==> src/rtl/text_pkg.sv <==
// Shared constants and state encoding for the text cursor controller.
package text_pkg;

  localparam logic [7:0] ASCII_SPACE = 8'h20;
  localparam logic [7:0] ASCII_CR    = 8'h0D;
  localparam logic [7:0] ASCII_LF    = 8'h0A;
  localparam logic [7:0] ASCII_BS    = 8'h08;
  localparam logic [7:0] ASCII_FF    = 8'h0C;

  localparam logic [7:0] ASCII_PRINT_LO = 8'h20;
  localparam logic [7:0] ASCII_PRINT_HI = 8'h7E;

  localparam logic STATE_IDLE  = 1'b0;
  localparam logic STATE_CLEAR = 1'b1;

  typedef enum logic {
    IDLE  = STATE_IDLE,
    CLEAR = STATE_CLEAR
  } state_t;

  function automatic logic is_printable(input logic [7:0] b);
    return (b >= ASCII_PRINT_LO) && (b <= ASCII_PRINT_HI);
  endfunction

endpackage

==> src/rtl/strobe_edge_detect.sv <==
// Rising-edge detector for level strobes; rise is combinational on the current input.
module strobe_edge_detect (
  input  logic clk,
  input  logic reset,
  input  logic in,
  output logic rise
);

  logic in_q;

  always_ff @(posedge clk or negedge reset) begin
    if (!reset) in_q <= 1'b0;
    else        in_q <= in;
  end

  assign rise = in & ~in_q;

endmodule

==> src/rtl/text_cursor_ctrl.sv <==
// UART byte to text-RAM writer with cursor tracking and a clear sweep.
// Control-code decode (CR/LF/BS/FF) is enabled by defining CTRL_CHAR_EN.
//
// state | meaning
// IDLE  | waiting for an accepted byte; decodes it into a write and/or cursor move
// CLEAR | writes a space to one cell per cycle, row-major; incoming bytes are dropped
module text_cursor_ctrl
  import text_pkg::*;
#(
  parameter int COLS  = 32,
  parameter int ROWS  = 4,
  parameter int COL_W = $clog2(COLS),
  parameter int ROW_W = $clog2(ROWS)
) (
  input  logic             clk,
  input  logic             reset,
  input  logic [7:0]       rx_data,
  input  logic             rx_valid,
  output logic             wr_en,
  output logic [ROW_W-1:0] wr_row,
  output logic [COL_W-1:0] wr_col,
  output logic [7:0]       wr_data,
  output logic [ROW_W-1:0] cur_row,
  output logic [COL_W-1:0] cur_col,
  output logic             busy,
  output logic             drop
);

  localparam int CELL_W = ROW_W + COL_W;
  localparam logic [CELL_W-1:0] LAST_CELL = CELL_W'(COLS * ROWS - 1);
  localparam logic [CELL_W-1:0] ONE_CELL  = CELL_W'(1);

  // Cursor and addresses are kept as a linear {row, col} cell index so the
  // power-of-two wrap rules fall out of plain binary add/subtract.
  state_t            state_q, state_d;
  logic [CELL_W-1:0] idx_q, idx_d;
  logic [CELL_W-1:0] cur_q, cur_d;
  logic [CELL_W-1:0] wr_addr_q, wr_addr_d;
  logic [7:0]        wr_data_q, wr_data_d;
  logic              wr_en_q, wr_en_d;
  logic              busy_q, busy_d;
  logic              drop_q, drop_d;
  logic              accept;

  strobe_edge_detect u_rx_edge (
    .clk   (clk),
    .reset (reset),
    .in    (rx_valid),
    .rise  (accept)
  );

  always_ff @(posedge clk or negedge reset) begin
    if (!reset) begin
      state_q   <= CLEAR;
      idx_q     <= '0;
      cur_q     <= '0;
      wr_addr_q <= '0;
      wr_data_q <= '0;
      wr_en_q   <= 1'b0;
      busy_q    <= 1'b0;
      drop_q    <= 1'b0;
    end else begin
      state_q   <= state_d;
      idx_q     <= idx_d;
      cur_q     <= cur_d;
      wr_addr_q <= wr_addr_d;
      wr_data_q <= wr_data_d;
      wr_en_q   <= wr_en_d;
      busy_q    <= busy_d;
      drop_q    <= drop_d;
    end
  end

  always_comb begin
    state_d   = state_q;
    idx_d     = idx_q;
    cur_d     = cur_q;
    wr_addr_d = wr_addr_q;
    wr_data_d = wr_data_q;
    wr_en_d   = 1'b0;
    busy_d    = 1'b0;
    drop_d    = 1'b0;
    case (state_q)
      CLEAR: begin
        wr_en_d   = 1'b1;
        busy_d    = 1'b1;
        wr_addr_d = idx_q;
        wr_data_d = ASCII_SPACE;
        idx_d     = idx_q + ONE_CELL;
        drop_d    = accept;
        if (idx_q == LAST_CELL) state_d = IDLE;
      end
      IDLE: begin
        if (accept) begin
`ifdef CTRL_CHAR_EN
          case (rx_data)
            ASCII_CR: cur_d = {cur_q[CELL_W-1:COL_W], {COL_W{1'b0}}};
            ASCII_LF: cur_d = cur_q + CELL_W'(COLS);
            ASCII_BS: begin
              if (cur_q != '0) begin
                cur_d     = cur_q - ONE_CELL;
                wr_en_d   = 1'b1;
                wr_addr_d = cur_q - ONE_CELL;
                wr_data_d = ASCII_SPACE;
              end
            end
            ASCII_FF: begin
              // The first sweep write is issued here so busy and wr_en line up
              // for exactly COLS*ROWS cycles, as after reset.
              state_d   = CLEAR;
              cur_d     = '0;
              wr_en_d   = 1'b1;
              busy_d    = 1'b1;
              wr_addr_d = '0;
              wr_data_d = ASCII_SPACE;
              idx_d     = ONE_CELL;
            end
            default: begin
              if (is_printable(rx_data)) begin
                wr_en_d   = 1'b1;
                wr_addr_d = cur_q;
                wr_data_d = rx_data;
                cur_d     = cur_q + ONE_CELL;
              end
            end
          endcase
`else
          wr_en_d   = 1'b1;
          wr_addr_d = cur_q;
          wr_data_d = rx_data;
          cur_d     = cur_q + ONE_CELL;
`endif
        end
      end
      default: state_d = CLEAR;
    endcase
  end

  assign wr_en   = wr_en_q;
  assign wr_row  = wr_addr_q[CELL_W-1:COL_W];
  assign wr_col  = wr_addr_q[COL_W-1:0];
  assign wr_data = wr_data_q;
  assign cur_row = cur_q[CELL_W-1:COL_W];
  assign cur_col = cur_q[COL_W-1:0];
  assign busy    = busy_q;
  assign drop    = drop_q;

endmodule

==> config.mk <==
export PLATFORM = ihp-sg13g2
export DESIGN_NAME = text_cursor_ctrl
export DESIGN_NICKNAME = d
export VERILOG_FILES = /design/src/rtl/text_pkg.sv /design/src/rtl/strobe_edge_detect.sv /design/src/rtl/text_cursor_ctrl.sv
export SDC_FILE = /design/constraint.sdc
export NUM_CORES = 1
export LEC_CHECK = 0
export BUFFER_PORTS_ARGS = -buffer_cell sg13g2_buf_2
export CORE_MARGIN = 25
export CORE_UTILIZATION = 40
export CTS_CLUSTER_DIAMETER = 80
export CTS_CLUSTER_SIZE = 7
export DETAILED_ROUTE_END_ITERATION = 10
export GPL_ROUTABILITY_DRIVEN = 1
export HOLD_SLACK_MARGIN = 0.12
export SYNTH_ARGS = -nofsm -noshare
export SYNTH_HDL_FRONTEND = slang
export SYNTH_SLANG_ARGS = --single-unit
==> constraint.sdc <==
create_clock -name clk -period 1.3 [get_ports clk]
set_clock_uncertainty 0.15 [all_clocks]
set_input_delay 0.065 -clock clk [delete_from_list [all_inputs] [get_ports clk]]
set_output_delay 0.065 -clock clk [all_outputs]
set_load 0.05 [all_outputs]
======== Word-level counts from Yosys, hierarchy flattened ========
Index checks and enable logic that the tools add are counted.
operators by class
  equality and inequality tests ........... 2
  reduce and logical (&&, ||, !) cells .... 1
  bitwise logic cells ..................... 3
  muxes and demuxes ....................... 10
  $add $sub $neg .......................... 2
operators by type and width
  kind                                                            count
  8-bit one-hot mux with 2 select lines                           1
  7-bit by 1-bit adder with 7-bit output (second input constant)  2
  7-bit one-hot mux with 2 select lines                           1
  8-bit 2-to-1 mux                                                1
  7-bit equality test (second input constant)                     1
  7-bit 2-to-1 mux                                                1
  1-bit 2-to-1 mux                                                5
  2-bit inequality test (second input constant)                   1
  1-bit inverter                                                  2
  1-bit one-hot mux with 2 select lines                           1
  2-bit AND reduction                                             1
  1-bit AND                                                       1
storage, ports and cells
  flip-flop bits (word level) ............. 34
  word-level logic and storage cells ...... 27
  bits of input ports ..................... 11

======== Logic depth before layout (Yosys ltp) ========
  word-level depth ........................ 4
  depth in mapped cells ................... 5
  mapped depth without buffers ............ 3

======== By module ========
From an unflattened synthesis, not the netlist that was laid out.
unflattened totals
  cells, all modules ...................... 132
  area, all modules ....................... 2603.7 um2
by module, submodules not included
  module              instances  cells each  area each (um2)  seq. area each (um2)
  text_cursor_ctrl    1          130         2542.0           1616.6
  strobe_edge_detect  1          2           61.7             49.0

======== Worst setup path after synthesis ========
Ideal clock, no wire load.
  path type ............................... register -> register
  from .................................... register cur_q[2]
  to ...................................... register cur_q[6]
  library setup time ...................... 0.129 ns
  period minus slack after synthesis ...... 1.098 ns
  slack ................................... 0.202 ns
  data arrival time ....................... 0.818 ns
  cell stages (with the launch flop) ...... 4
  path through ............................ dfrbpq_1 nand4_1 nor3_2 xor2_1
on the way
  longest elaborated chain between the ends .. 1
RTL lines
  what                                    line                     text
  start, declared                         text_cursor_ctrl.sv:37   logic [CELL_W-1:0] cur_q, cur_d;
  start signal, assigned                  text_cursor_ctrl.sv:65   cur_q <= cur_d;
  7-bit by 1-bit adder with 7-bit output  text_cursor_ctrl.sv:131  cur_d = cur_q + ONE_CELL;
Every way passes these cells.
A chain may end at the register's enable or synchronous reset.

======== Worst setup path in the final report ========
  from .................................... input port rx_valid
  to ...................................... register wr_data_q[6] (netlist: wr_data[6])
on the way
  longest elaborated chain between the ends .. 2
RTL lines
  what                                    line                      text
  start, declared                         text_cursor_ctrl.sv:18    input logic rx_valid,
  1-bit AND                               strobe_edge_detect.sv:16  assign rise = in & ~in_q;
  2-bit inequality test (no source line)  -
  end signal, assigned                    text_cursor_ctrl.sv:67    wr_data_q <= wr_data_d;
  end, declared                           text_cursor_ctrl.sv:39    logic [7:0] wr_data_q, wr_data_d;
Every way passes these cells.

==> run summary <==
MaxCap Viol Count - 0
final setup fails - 0
Seq/Total Area, Yosys - 0.6322
Cells after Synth - 122
postcts setup bufs - 0
dpl hpwl - 3.619 mm
Clock power frac - 0.261
routed length on Metal4 - 98 µm
unrepaired setup endpoints after global routing - false
CP delay by family, top - buffers and inverters
Comb power frac - 0.035
Worst-Margin Slew - 0.2473 ns
antenna viol nets, final - 0
Area Overhead vs Synth - 25.41%
worst setup path startpoint - rx_valid
core area - 6401 µm²
slowest CP cell - dlygate4sd3_1
top cells by area, synth - dfrbpq_1 (63%), mux2_1 (9.0%), nand2_1 (6.6%), xnor2_1 (5.0%), xor2_1 (2.8%)
number of diodes - 0
first-pass GRT wire length - 7.632 mm
CTS tree - built
critical path startpoint category - input port
CTS max path bufs - 2
CP Capture Type - flop
WP data arrival - 1.13 ns
vias - 1045
Internal Pwr Total - 0.001678 W
Yosys reg bits - 34
status - complete, no violations
nets - 195
Post-Route WL - 4.905 mm
worst relative slew slack - 0.9014
H-tree Lvls - 3
Reg clk slew, reported paths - 0.04 ns
Final Hold Vio Count - 0
HP Class - flop to flop
Slew Viols, Final - 0
max-fanout violation count - 0
CTS Buf Count - 9
clock tree root driver cell - buf_4
CTS resizes - 0
worst r2r path cells - 5
DR DRC count - 0
DR pass1 iterations - 4
fin crit period - 1.197 ns
crit path kind - input port to flop
switching power - 0.0002784 W
FILL cells - 355
Synth Area per Inst - 21.59 µm²
total gr overflow - 0
yosys warns - 1
Reg power frac - 0.704
synthesized cell area - 2635 µm²
worst setup path endpoint - wr_data[6]
share of cells above drive strength 1 - 0.2553
gpl congestion - 0.4897
critical path, cell by cell - dlygate4sd3_1 > buf_2 > nand2b_1 > buf_1 > buf_1 > nand2_1 > a21oi_1
Crit path required time - 1.24 ns
Pwr Total - 0.001956 W
Stages on worst setup path - 7
CP Buf/Inv Count - 4
die width - 131.2 µm
largest area contributor in the netlist - dfrbpq_1
pin count of the biggest net entering global routing - 9
worst-path maximum fanout - 8
initial antenna violation count - 0
Die Height - 131.2 µm
worst hold slack - 0.1447 ns
Metal3 WL - 1.703 mm
Top FF cell, synth - dfrbpq_1
share of the synthesized area in the top cell type - 0.6322
final worst path period share - 0.9207
CP dominant cell by count - buf_1
Fmax achieved - 835.5 MHz
r2r setup slk - 0.19 ns
vias in the first global route - 1080
clock tree sinks - 34
row cnt - 21
die area - 17200 µm²
total track usage - 0.04102
Static Leak - 213.4 nW
R2R Path End - wr_data[6]
TNS Setup - 0 ns
tap cells - 0
WL Metal2 - 3.103 mm
Net Sw Frac - 0.1423
vias per inst - 5.559
IO buf count - 35
crit-path max cell delay - 0.36 ns
DR WL/cell - 26.09 µm
Starting Density - 0.4116
I/O Pins - 36
Starting DRT DRC Count - 35
Mapped Nets - 133
P per Cell Area - 592.1 nW/µm²
post-synthesis cell type count - 22
worst reg2reg startpoint - u_rx_edge.in_q
Skew-Pair Late Insertion Delay - 0.21 ns
VDD IR max - 0.007196 V
[layout make-up]
type                    instances  area, µm²  area share
clock buffers                   9      130.6     0.03954
clock inverters                 6      32.66    0.009885
inverters                       5      29.03    0.008786
multi-input cells              78      883.6      0.2674
flip-flops and latches         34       1666      0.5041
repair buffers                 56      562.5      0.1702
[registers in the layout, summed over array words and instances (netlist names)]
register,flops
wr_data,8
cur_q,7
busy,1
idx_q,7
state_q,1
wr_addr_q,7
u_rx_edge.in_q,1
drop,1
wr_en,1
[synthesized netlist by cell type, drive strengths merged, types with 2 or more instances]
cell    instances
inv             5
nor4            3
xor2            5
buf             5
nand4           2
nor3            4
nand2          24
mux2           13
xnor2           9
nor2            3
a21oi           7
dfrbpq         34
nand2b          2
[power groups by stage]
stage               clock, W  combinational (W)  sequential, W
floorplan                  0          0.0000178        0.00140
global route        0.000574          0.0000736        0.00137
detailed placement         0          0.0000492        0.00139
finish              0.000511          0.0000684        0.00138
CTS                 0.000525          0.0000678        0.00138
global placement           0          0.0000475        0.00139
[layout by cell type (no fill, tap or decap)]
cell,count
a21o_1,1
a21oi_1,7
and2_1,1
buf_1,10
buf_2,36
buf_4,9
dfrbpq_1,34
dlygate4sd3_1,10
inv_1,10
inv_2,1
mux2_1,13
nand2_1,24
nand2b_1,2
nand3_1,1
nand3b_1,1
nand4_1,2
nor2_1,3
nor2b_1,1
nor3_1,2
nor3_2,2
nor4_1,3
o21ai_1,1
xnor2_1,9
xor2_1,5
[kinds of logic (layout without fill, tap and decap cells)]
kind of cell / after synthesis / count (layout) / synth area share
compound gates: 9 / 9 / 0.03237
xor+xnor: 14 / 14 / 0.07713
buf+inv: 10 / 76 / 0.03237
flops: 34 / 34 / 0.6322
mux: 13 / 13 / 0.08953
simple gates: 42 / 42 / 0.1364
[per-stage QoR]
| step | worst slack (ns) | instances | utilization | cell area (µm²) |
|---|---|---|---|---|
| detailed placement | 0.1995 | 163 | 0.4651 | 2977 |
| global placement | 0.2374 | 163 | 0.4651 | 2977 |
| global route | 0.05317 | 188 | 0.5162 | 3304 |
| floorplan | 0.2023 | 122 | - | 2635 |
| CTS | 0.1053 | 188 | 0.5162 | 3304 |
| finish | 0.1031 | 188 | 0.5162 | 3304 |
[what timing repair did]
action,CTS,global route
hold endpoints to repair,20,0
setup endpoints to repair,0,0
hold buffers,10,0
[worst min-delay path by stage]
stage          startpoint              to  cells past startpoint
6_report         idx_q[4]        idx_q[4]                      1
5_1_grt          idx_q[6]        idx_q[6]                      1
4_1_cts          cur_q[6]        cur_q[6]                      1
3_5_place_dp     rx_valid  u_rx_edge.in_q                      1
3_3_place_gp     rx_valid  u_rx_edge.in_q                      1
2_1_floorplan    rx_valid  u_rx_edge.in_q                      0
[routing by layer]
| metal | GRT usage | vias up | part of all wire |
|---|---|---|---|
| Metal5 | 0 | - | 0 |
| Metal3 | 0.05046 | 15 | 0.35 |
| Metal1 | - | 558 | - |
| Metal4 | 0 | 0 | 0.020 |
| Metal2 | 0.1223 | 472 | 0.63 |
Note: power is estimated with default switching activity, not from simulation.
